--- src/rtl/pwm_capture.sv ---
// PWM receiver: synchronizes pwm_in and measures period (rise to rise) and
// high time (rise to fall) of each complete cycle, in clk cycles.
//
// state | meaning
// IDLE  | disabled, counter cleared
// ARM   | waiting for the first rise; partial cycle at enable is discarded
// HIGH  | input high, counting toward the fall
// LOW   | input low, counting toward the closing rise
module pwm_capture #(
    parameter int SYNC_STAGES = 2
) (
    input  logic        clk,
    input  logic        rst_n,
    input  logic        enable,
    input  logic        pwm_in,
    output logic        pwm_level,
    output logic [15:0] period_meas,
    output logic [15:0] high_meas,
    output logic        valid,
    output logic        timeout
);

    typedef enum logic [1:0] {
        IDLE = 2'd0,
        ARM  = 2'd1,
        HIGH = 2'd2,
        LOW  = 2'd3
    } state_t;

    state_t                 state_q, state_d;
    logic [SYNC_STAGES-1:0] sync_q;
    logic                   delay_q;
    logic                   rise, fall, at_max;
    logic [15:0]            cnt_q, cnt_d, cnt_inc;
    logic [15:0]            high_cap_q, high_cap_d;
    logic [15:0]            period_d, high_d;
    logic                   valid_d, timeout_d;

    always_ff @(posedge clk or negedge rst_n) begin
        if (!rst_n) begin
            sync_q  <= '0;
            delay_q <= 1'b0;
        end else begin
            sync_q  <= {sync_q[SYNC_STAGES-2:0], pwm_in};
            delay_q <= sync_q[SYNC_STAGES-1];
        end
    end

    assign pwm_level = sync_q[SYNC_STAGES-1];
    assign rise      = pwm_level & ~delay_q;
    assign fall      = ~pwm_level & delay_q;
    assign at_max    = (cnt_q == 16'hFFFF);
    // Saturate so a 65535-cycle high phase still ends in a timeout, never a wrap.
    assign cnt_inc   = at_max ? cnt_q : cnt_q + 16'd1;

    always_comb begin
        state_d    = state_q;
        cnt_d      = cnt_q;
        high_cap_d = high_cap_q;
        period_d   = period_meas;
        high_d     = high_meas;
        valid_d    = 1'b0;
        timeout_d  = 1'b0;
        if (!enable) begin
            state_d = IDLE;
            cnt_d   = 16'd0;
        end else begin
            case (state_q)
                IDLE: begin
                    state_d = ARM;
                    cnt_d   = 16'd0;
                end
                ARM: begin
                    if (rise) begin
                        state_d = HIGH;
                        cnt_d   = 16'd1;
                    end
                end
                HIGH: begin
                    if (fall) begin
                        state_d    = LOW;
                        high_cap_d = cnt_q;
                        cnt_d      = cnt_inc;
                    end else if (at_max) begin
                        state_d   = ARM;
                        cnt_d     = 16'd0;
                        period_d  = 16'd0;
                        high_d    = 16'd0;
                        timeout_d = 1'b1;
                    end else begin
                        cnt_d = cnt_inc;
                    end
                end
                LOW: begin
                    // A full 65535-cycle high phase means the period already exceeds 16 bits.
                    if (rise && (high_cap_q != 16'hFFFF)) begin
                        state_d  = HIGH;
                        period_d = cnt_q;
                        high_d   = high_cap_q;
                        valid_d  = 1'b1;
                        cnt_d    = 16'd1;
                    end else if (rise || at_max) begin
                        state_d   = ARM;
                        cnt_d     = 16'd0;
                        period_d  = 16'd0;
                        high_d    = 16'd0;
                        timeout_d = 1'b1;
                    end else begin
                        cnt_d = cnt_inc;
                    end
                end
                default: begin
                    state_d = IDLE;
                    cnt_d   = 16'd0;
                end
            endcase
        end
    end

    always_ff @(posedge clk or negedge rst_n) begin
        if (!rst_n) begin
            state_q     <= IDLE;
            cnt_q       <= 16'd0;
            high_cap_q  <= 16'd0;
            period_meas <= 16'd0;
            high_meas   <= 16'd0;
            valid       <= 1'b0;
            timeout     <= 1'b0;
        end else begin
            state_q     <= state_d;
            cnt_q       <= cnt_d;
            high_cap_q  <= high_cap_d;
            period_meas <= period_d;
            high_meas   <= high_d;
            valid       <= valid_d;
            timeout     <= timeout_d;
        end
    end

endmodule

--- config.mk ---
export PLATFORM = asap7
export DESIGN_NAME = pwm_capture
export DESIGN_NICKNAME = d
export VERILOG_FILES = /design/src/rtl/pwm_capture.sv
export SDC_FILE = /design/constraint.sdc
export NUM_CORES = 1
export LEC_CHECK = 0
export ABC_AREA = 1
export BUFFER_PORTS_ARGS = -buffer_cell BUFx2_ASAP7_75t_R
export CORE_ASPECT_RATIO = 1.2
export CORE_MARGIN = 3
export CORE_UTILIZATION = 39
export CORNER = BC
export CTS_CLUSTER_DIAMETER = 8
export DETAILED_ROUTE_END_ITERATION = 6
export PLACE_DENSITY = 0.68
export SKIP_CTS_REPAIR_TIMING = 1
export SLEW_MARGIN = 20
export SYNTH_ARGS = -nofsm -noshare
export SYNTH_HDL_FRONTEND = slang
export SYNTH_SLANG_ARGS = --single-unit
--- constraint.sdc ---
# times in ps, capacitances in fF
create_clock -name clk -period 250 [get_ports clk]
set_clock_uncertainty 15 [all_clocks]
set_input_delay 0 -clock clk [delete_from_list [all_inputs] [get_ports clk]]
set_output_delay 0 -clock clk [all_outputs]
set_load 5 [all_outputs]
==> impl_metrics.yaml, run 1 <==
status:
  status: "finished, final reports clean"
worst_setup_path:
  cp.arrival_ps: 261
  endpoint_kind: "register"
  reg2reg_from: "state_q[1]"
  path_max_fanout: 6
  r2r-end: "cnt_q[2]"
  crit_path_start_kind: "register"
  criticalPathCategory: "register to register"
  ff2ff_path_depth: 7
  r2r_slack_ps: 8
  cp.required_ps: 268
synthesis:
  yosys.area_share.xor_xnor_pct: 2.025
  synth-simple-area-share_pct: 31.83
  syn_avg_cell_area_um2: 0.1417
  synthCells: 447
  ys_ff_latch: 71
  ys_types: 23
  synth_warnings: 1
  synth_comb_area_leader: "simple AND/OR/NAND/NOR gates"
  synthAdderAreaFrac_pct: 0
  seq_area_frac_synth_pct: 42.49
  netlist_area_um2: 63.35
  synth_compound_area_share_pct: 15.33
sta:
  drv_slew: 0
  min_period_ps: 242.4
  post-route-period-util_pct: 96.96
  tightest_slew_ps: 97.74
  finalSetupViolCount: 0
  holdWs_ps: 0.3197
  maxSlewHeadroom_pct: 69.46
  hold_viol_final: 0
  fmax_ghz: 4.126
floorplanning:
  die_y_um: 19.96
  num_io_pins: 39
  die_x_um: 17.63
  die-area_um2: 352.0
  initial_utilization_pct: 40.42
  core_region_area_um2: 156.7
  row_count: 50
grt:
  track_usage_pct: 4.053
  grt_overflow: 0
  grt_pass1_wl_um: 1848
  grt_pass1_vias: 3623
  grt_max_degree: 72
layout:
  diodes: 0
  layoutNonFillerInstCount: 693
  utilization_pct: 48.28
  num-nets-final: 592
  design_area_um2: 75.67
  areaGrowthSynthToFinish_pct: 19.45
  drive_gt1_share_pct: 28.33
  fillers: 814
route:
  route.final.wire_length_um: 1148
  ant_nets: 0
  viasPerCell: 5.691
  first_pass_iters: 3
  wire_per_inst_um: 1.657
  drc_errors: 0
  drtIter0Drc: 36
  vias: 3944
clock_tree:
  cts_inserted_buffers: 9
  clock_path_buffers: 2
  cts-htree-levels: 3
  path_clk_slew_ps: 18
  clk_latency_ps: 48
  ctsRootBufferMaster: "BUFx4"
  cts_tree: "built"
  cts_sinks: 71
placement:
  dp_hpwl_um: 883
  port_buffers: 38
  dpl-instance-area_um2: 72.19
  placed_cells: 658
  gp_congestion: 0.5361
power_and_ir_drop:
  p_leak_nw: 36.77
  pwr_density_cell_nw_per_um2: 28920
  fin_total_pwr_mw: 2.188
  peakVddDrop_uv: 4403
run:
  cap_violations: 0
hold_path:
  hp-class: "input pin to async pin"
## flip-flops by register name, summed over array words and instances, names as in the netlist
| name | count |
|---|---|
| cnt_q | 16 |
| high_cap_q | 16 |
| valid | 1 |
| state_q | 2 |
| high_meas | 16 |
| delay_q | 1 |
| sync_q | 2 |
| timeout | 1 |
| period_meas | 16 |
## layout by cell type, fill, tap and decap left out, types with 3 or more instances in the layout
cell and n:
AO21x1 3, AOI21x1 47, BUFx2 52, BUFx3 25, BUFx4 9, BUFx6f 5, DFFASRHQNx1 71, INVx1 61
INVx3 3, NAND2x1 45, NAND2x2 7, NAND3x1 5, NOR2x1 98, NOR2x2 35, OA21x2 16, OAI21x1 20
TIEHIx1 71, XOR2x2 8
## worst max path at each step
stage               start  slack (ps)  cells past startpoint            to
6_report       state_q[1]           8                      7      cnt_q[2]
5_1_grt         cnt_q[10]        -0.3                      9      cnt_q[2]
4_1_cts          cnt_q[5]         0.2                      9  high_meas[6]
3_5_place_dp     cnt_q[5]           3                      9  high_meas[6]
3_3_place_gp     cnt_q[5]           6                      9  high_meas[7]
2_1_floorplan    cnt_q[2]          -6                      9  high_meas[0]
## logic make-up (layout without fill, tap and decap cells)
kind of cell	Yosys count	after routing
AOI/OAI and AO/OA	86	86
xor gates and xnor gates	8	8
buffers and inverters	84	160
DFF	71	71
other	1	71
and+or+nand+nor	197	197
## worst max-delay path, cell delays in order (launching register included)
cell and delay [ps]:
DFFASRHQNx1 59, NOR2x1 21, AND3x1 30, AOI21x1 22, NAND2x2 26, BUFx3 18
AOI21x1 21, NOR2x1 12
## power breakdown
group | leakage [nW] | internal (mW) | switching, mW | total (mW)
clock network | 1.41 | 0.154 | 0.161 | 0.315
registers | 8.08 | 0.623 | 0.105 | 0.728
logic | 27.3 | 0.387 | 0.759 | 1.15
total | 36.8 | 1.16 | 1.02 | 2.19
## layout make-up
type | count | area, um2 | share of cell area, %
clock inverter | 4 | 0.3208 | 0.4239
clock buffer | 12 | 1.458 | 1.927
sequential | 71 | 26.91 | 35.57
multi-input combinational | 291 | 31.33 | 41.41
inverter | 62 | 2.814 | 3.719
tap | 100 | 2.916 | 3.854
timing repair buffer | 82 | 6.809 | 8.998
tie | 71 | 3.106 | 4.104
## per-stage QoR
| stage | TNS, ps | worst slack [ps] |
|---|---|---|
| 6_report | 0 | 7.608 |
| 5_1_grt | -0.3247 | -0.2751 |
| 4_1_cts | 0 | 0.1609 |
| 3_5_place_dp | 0 | 2.977 |
| 3_3_place_gp | 0 | 5.543 |
| 2_1_floorplan | -175.9 | -5.865 |
## synth_stat cells, drive strengths merged
master	count	share of area, %
TIEHI	1	0.069
NOR3	1	0.25
AND3	2	0.28
NAND2	52	7.6
NOR2	133	21
OAI21	20	3.7
DFFASRHQN	71	42
AO21	3	0.41
XOR2	8	2.0
OA21	16	2.6
OR2	2	0.28
INV	62	4.4
OR4	1	0.16
BUF	22	3.9
AOI21	47	8.7
NAND3	6	1.7
## per-layer routing
| metal | track usage (%) | wire [um] | vias up |
|---|---|---|---|
| M3 | 8.393 | 602 | 136 |
| M6 | 0 | 0 | 0 |
| M1 | - | - | 1566 |
| M7 | 0 | 0 | - |
| M4 | 1.181 | 80 | 32 |
| M5 | 1.385 | 31 | 0 |
| M2 | 8.657 | 434 | 2210 |
No activity file was read; power rests on OpenSTA's default activity.
==> run 2, diff against run 1 <==
- CORE_ASPECT_RATIO: 1.2 -> 1.1
- RECOVER_POWER: default -> 25
==> run 2 against run 1 <==
Fmax decreased by 0.33%; die area decreased by 0.14%; cell area increased by 1.0%; global-route usage increased by 0.20 points; largest cell class unchanged; flip-flop and latch count unchanged; register-to-register slack about the same; setup slack got worse by 0.81 ps; non-clock buffer count increased by 14; first-iteration DRC count increased by 67%; power increased by 0.68%.
==> impl_metrics.yaml, run 2 (same netlist as run 1, synthesis figures left out) <==
floorplanning:
  die_x_um: 18.15
  die-area_um2: 351.5
  die_y_um: 19.37
  core_region_area_um2: 156.8
  initial_utilization_pct: 40.41
  row_count: 48
  num_io_pins: 39
run:
  cap_violations: 0
layout:
  design_area_um2: 76.43
  layoutNonFillerInstCount: 703
  diodes: 0
  final_cell_mix: "NOR2x1, DFFASRHQNx1, TIEHIx1, INVx1, BUFx2"
  drive_gt1_share_pct: 29.98
  fillers: 819
  num-nets-final: 606
  final_common_cell: "NOR2x1"
  areaGrowthSynthToFinish_pct: 20.64
power_and_ir_drop:
  pwr_density_cell_nw_per_um2: 28830
  peakVddDrop_uv: 6137
  fin_total_pwr_mw: 2.203
  p_leak_nw: 37.61
clock_tree:
  cts_tree: "built"
  path_clk_slew_ps: 19
  clk_latency_ps: 48
  ctsRootBufferMaster: "BUFx4"
  cts_inserted_buffers: 9
  cts_sinks: 71
  cts-htree-levels: 3
  clock_path_buffers: 2
worst_setup_path:
  r2r-end: "period_meas[5]"
  cp.arrival_ps: 262
  reg2reg_from: "cnt_q[9]"
  endpoint_kind: "register"
  r2r_slack_ps: 7
  cp.required_ps: 269
  ff2ff_path_depth: 9
  path_max_fanout: 32
  criticalPathCategory: "register to register"
  crit_path_start_kind: "register"
sta:
  rsz0062_at_grt: "no"
  drv_slew: 0
  finalSetupViolCount: 0
  min_period_ps: 243.2
  hold_viol_final: 0
  maxSlewHeadroom_pct: 63.58
  fmax_ghz: 4.112
  post-route-period-util_pct: 97.28
  tightest_slew_ps: 116.5
route:
  wire_per_inst_um: 1.669
  first_pass_iters: 3
  viasPerCell: 5.677
  ant_nets: 0
  drtIter0Drc: 60
  vias: 3991
  drc_errors: 0
  route.final.wire_length_um: 1173
hold_path:
  whs_endpoint: "high_cap_q[4]"
  hold-path-cell-count: 6
  hp-class: "input pin to register"
  hold_start: "enable"
placement:
  port_buffers: 38
  placed_cells: 663
  dpl-instance-area_um2: 72.74
  gp_congestion: 0.5349
  dp_hpwl_um: 902.7
grt:
  grt_max_degree: 37
  grt_pass1_wl_um: 1908
  track_usage_pct: 4.253
  grt_overflow: 0
  grt_pass1_vias: 3682
status:
  status: "finished, final reports clean"
run 2: cell count changes in the layout (fill, tap and decap cells not counted), moves of 2 or more:
cell    delta
BUFx3     +12
BUFx2      +5
BUFx6f     -3
BUFx12     -2
BUFx8      +2
run 2: layout make-up:
class / instances / area (um2) / share of cell area (%)
multi-input cells: 291 / 31.33 / 41.00
flip-flops and latches: 71 / 26.91 / 35.22
repair buffers: 96 / 7.684 / 10.05
tie cells: 71 / 3.106 / 4.063
inverters: 62 / 2.814 / 3.682
well taps: 96 / 2.799 / 3.663
clock buffers: 12 / 1.443 / 1.889
clock inverters: 4 / 0.3353 / 0.4388
run 2: worst max path at each step:
stage	from	endpoint	slack, ps	depth (start not counted)
floorplan	cnt_q[2]	high_meas[0]	-6	9
global placement	cnt_q[5]	high_meas[1]	10	9
detailed placement	cnt_q[9]	high_meas[1]	4	9
CTS	cnt_q[9]	high_meas[1]	0.1	9
global route	cnt_q[9]	period_meas[7]	0.7	9
finish	cnt_q[9]	period_meas[5]	7	9
run 2: power by group:
part | total, mW | internal (mW) | switching [mW]
registers | 0.727 | 0.623 | 0.104
clock network | 0.312 | 0.149 | 0.163
logic | 1.16 | 0.399 | 0.765
run 2: metal layers:
| metal | GRT usage, % | wire (um) |
|---|---|---|
| M2 | 9.384 | 454 |
| M5 | 1.452 | 30 |
| M7 | 0 | 0 |
| M6 | 0 | 0 |
| M3 | 8.266 | 590 |
| M4 | 1.639 | 97 |
run 2: metrics by stage:
stage | worst slack, ps | setup TNS (ps) | hold slack, ps | utilization [%]
after global routing | 0.6737 | 0 | 3.144 | 48.75
after CTS | 0.1179 | 0 | -67.16 | 47.54
after global placement | 9.926 | 0 | -13.74 | 46.40
final | 6.799 | 0 | 5.037 | 48.75
after floorplan | -5.865 | -175.9 | -31.90 | -
after detailed placement | 3.839 | 0 | -13.78 | 46.40
run 2: worst max-delay path, cell delays in order, from the launching register on:
cell         delay [ps]
DFFASRHQNx1          47
NOR2x1               14
NAND2x1              14
NOR2x2               17
NAND2x2               9
AOI21x1              23
NAND2x2              18
INVx8                15
AOI21x1              22
NOR2x2                9
==> run 3, diff against run 2 <==
- CTS_BUF_LIST: default -> BUFx8_ASAP7_75t_R BUFx16f_ASAP7_75t_R
==> run 3 against run 2 <==
Non-clock buffer count shrank 4; clock power grew 27%; global-route usage is essentially flat; combinational power is essentially flat; cell area grew 0.50%; largest cell class unchanged; largest power group unchanged; highest routed layer unchanged.
==> impl_metrics.yaml, run 3 (same netlist as run 1, synthesis figures left out) <==
status:
  status: "finished, final reports clean"
layout:
  areaGrowthSynthToFinish_pct: 21.24
  num-nets-final: 602
  drive_gt1_share_pct: 29.52
  design_area_um2: 76.81
  layoutNonFillerInstCount: 699
  diodes: 0
  final_cell_mix: "NOR2x1, DFFASRHQNx1, TIEHIx1, INVx1, BUFx2"
  final_common_cell: "NOR2x1"
route:
  drc_errors: 0
  first_pass_iters: 3
  ant_nets: 0
  viasPerCell: 5.678
  route.final.wire_length_um: 1180
  vias: 3969
  drtIter0Drc: 60
  wire_per_inst_um: 1.688
worst_setup_path:
  criticalPathCategory: "register to register"
  ff2ff_path_depth: 9
  endpoint_kind: "register"
  cp.required_ps: 262
  cp.arrival_ps: 255
  reg2reg_from: "cnt_q[9]"
  r2r-end: "period_meas[7]"
  crit_path_start_kind: "register"
  r2r_slack_ps: 7
  path_max_fanout: 32
grt:
  track_usage_pct: 4.269
  grt_max_degree: 37
  grt_pass1_vias: 3687
  grt_overflow: 0
  grt_pass1_wl_um: 1911
clock_tree:
  clock_path_buffers: 2
  cts_tree: "built"
  ctsRootBufferMaster: "BUFx8"
  cts_inserted_buffers: 9
  cts_sinks: 71
  cts-htree-levels: 3
  path_clk_slew_ps: 13
  clk_latency_ps: 41
floorplanning:
  die-area_um2: 351.5
  num_io_pins: 39
  die_x_um: 18.15
  row_count: 48
  initial_utilization_pct: 40.41
  die_y_um: 19.37
  core_region_area_um2: 156.8
placement:
  port_buffers: 38
  gp_congestion: 0.5349
  dp_hpwl_um: 902.7
  placed_cells: 663
  dpl-instance-area_um2: 72.74
hold_path:
  hold_start: "enable"
  whs_endpoint: "high_cap_q[4]"
  hold-path-cell-count: 5
  hp-class: "input pin to register"
sta:
  drv_slew: 0
  maxSlewHeadroom_pct: 64.31
  finalSetupTns_ps: 0
  hold_viol_final: 0
  rsz0062_at_grt: "no"
  min_period_ps: 243.3
  fmax_ghz: 4.111
  finalSetupViolCount: 0
  tightest_slew_ps: 114.2
  holdWs_ps: 0.9158
  post-route-period-util_pct: 97.31
power_and_ir_drop:
  peakVddDrop_uv: 6563
  p_leak_nw: 38.11
  pwr_density_cell_nw_per_um2: 29710
run:
  cap_violations: 0
[run 3: cell types whose count changed in the layout (fill, tap and decap cells not counted)]
cell / before / now
BUFx8: 3 / 12
BUFx2: 57 / 52
BUFx3: 37 / 38
BUFx4: 9 / 0
[run 3: worst max path at each step]
stage              from             end  slack [ps]
2_1_floorplan  cnt_q[2]    high_meas[0]          -6
3_3_place_gp   cnt_q[5]    high_meas[1]          10
3_5_place_dp   cnt_q[9]    high_meas[1]           4
4_1_cts        cnt_q[9]    high_meas[1]           1
5_1_grt        cnt_q[9]  period_meas[7]           1
6_report       cnt_q[9]  period_meas[7]           7
[run 3: metrics by stage]
stage / power (mW) / util [%] / setup slack, ps
5_1_grt: 2.378 / 49.00 / 1.281
4_1_cts: 2.291 / 47.95 / 1.053
2_1_floorplan: 1.727 / - / -5.865
3_3_place_gp: 1.883 / 46.40 / 9.926
6_report: 2.282 / 49.00 / 6.736
3_5_place_dp: 1.896 / 46.40 / 3.839
[run 3: metal layers]
metal  part of all wire [%]  vias up  wire (um)  track usage (%)
M1                        -     1586          -                -
M2                       38     2210        454            9.414
M3                       50      142        595            8.258
M4                      8.3       31         98            1.639
M5                      2.7        0         32            1.521
M6                        0        0          0                0
M7                        0        -          0                0
[run 3: power breakdown]
group          leakage, nW  internal [mW]  switching, mW
sequential            8.08          0.626          0.104
combinational         28.0          0.394          0.763
clock                 2.07          0.225          0.170
total                 38.1           1.24           1.04
[run 3: area by class of cell]
class	count	area (um2)
Tie cell	71	3.106
Sequential cell	71	26.91
Fill cell	810	79.96
Clock inverter	4	0.3353
Tap cell	96	2.799
Multi-Input combinational cell	291	31.33
Timing Repair Buffer	92	7.407
Clock buffer	12	2.100
Inverter	62	2.814
[run 3: worst max-delay path, cell delays in order, from the launching register on]
cell and delay [ps]:
DFFASRHQNx1 46, NOR2x1 14, NAND2x1 14, NOR2x2 17, NAND2x2 9, AOI21x1 23, NAND2x2 18, INVx8 14
AOI21x1 22, NOR2x2 9
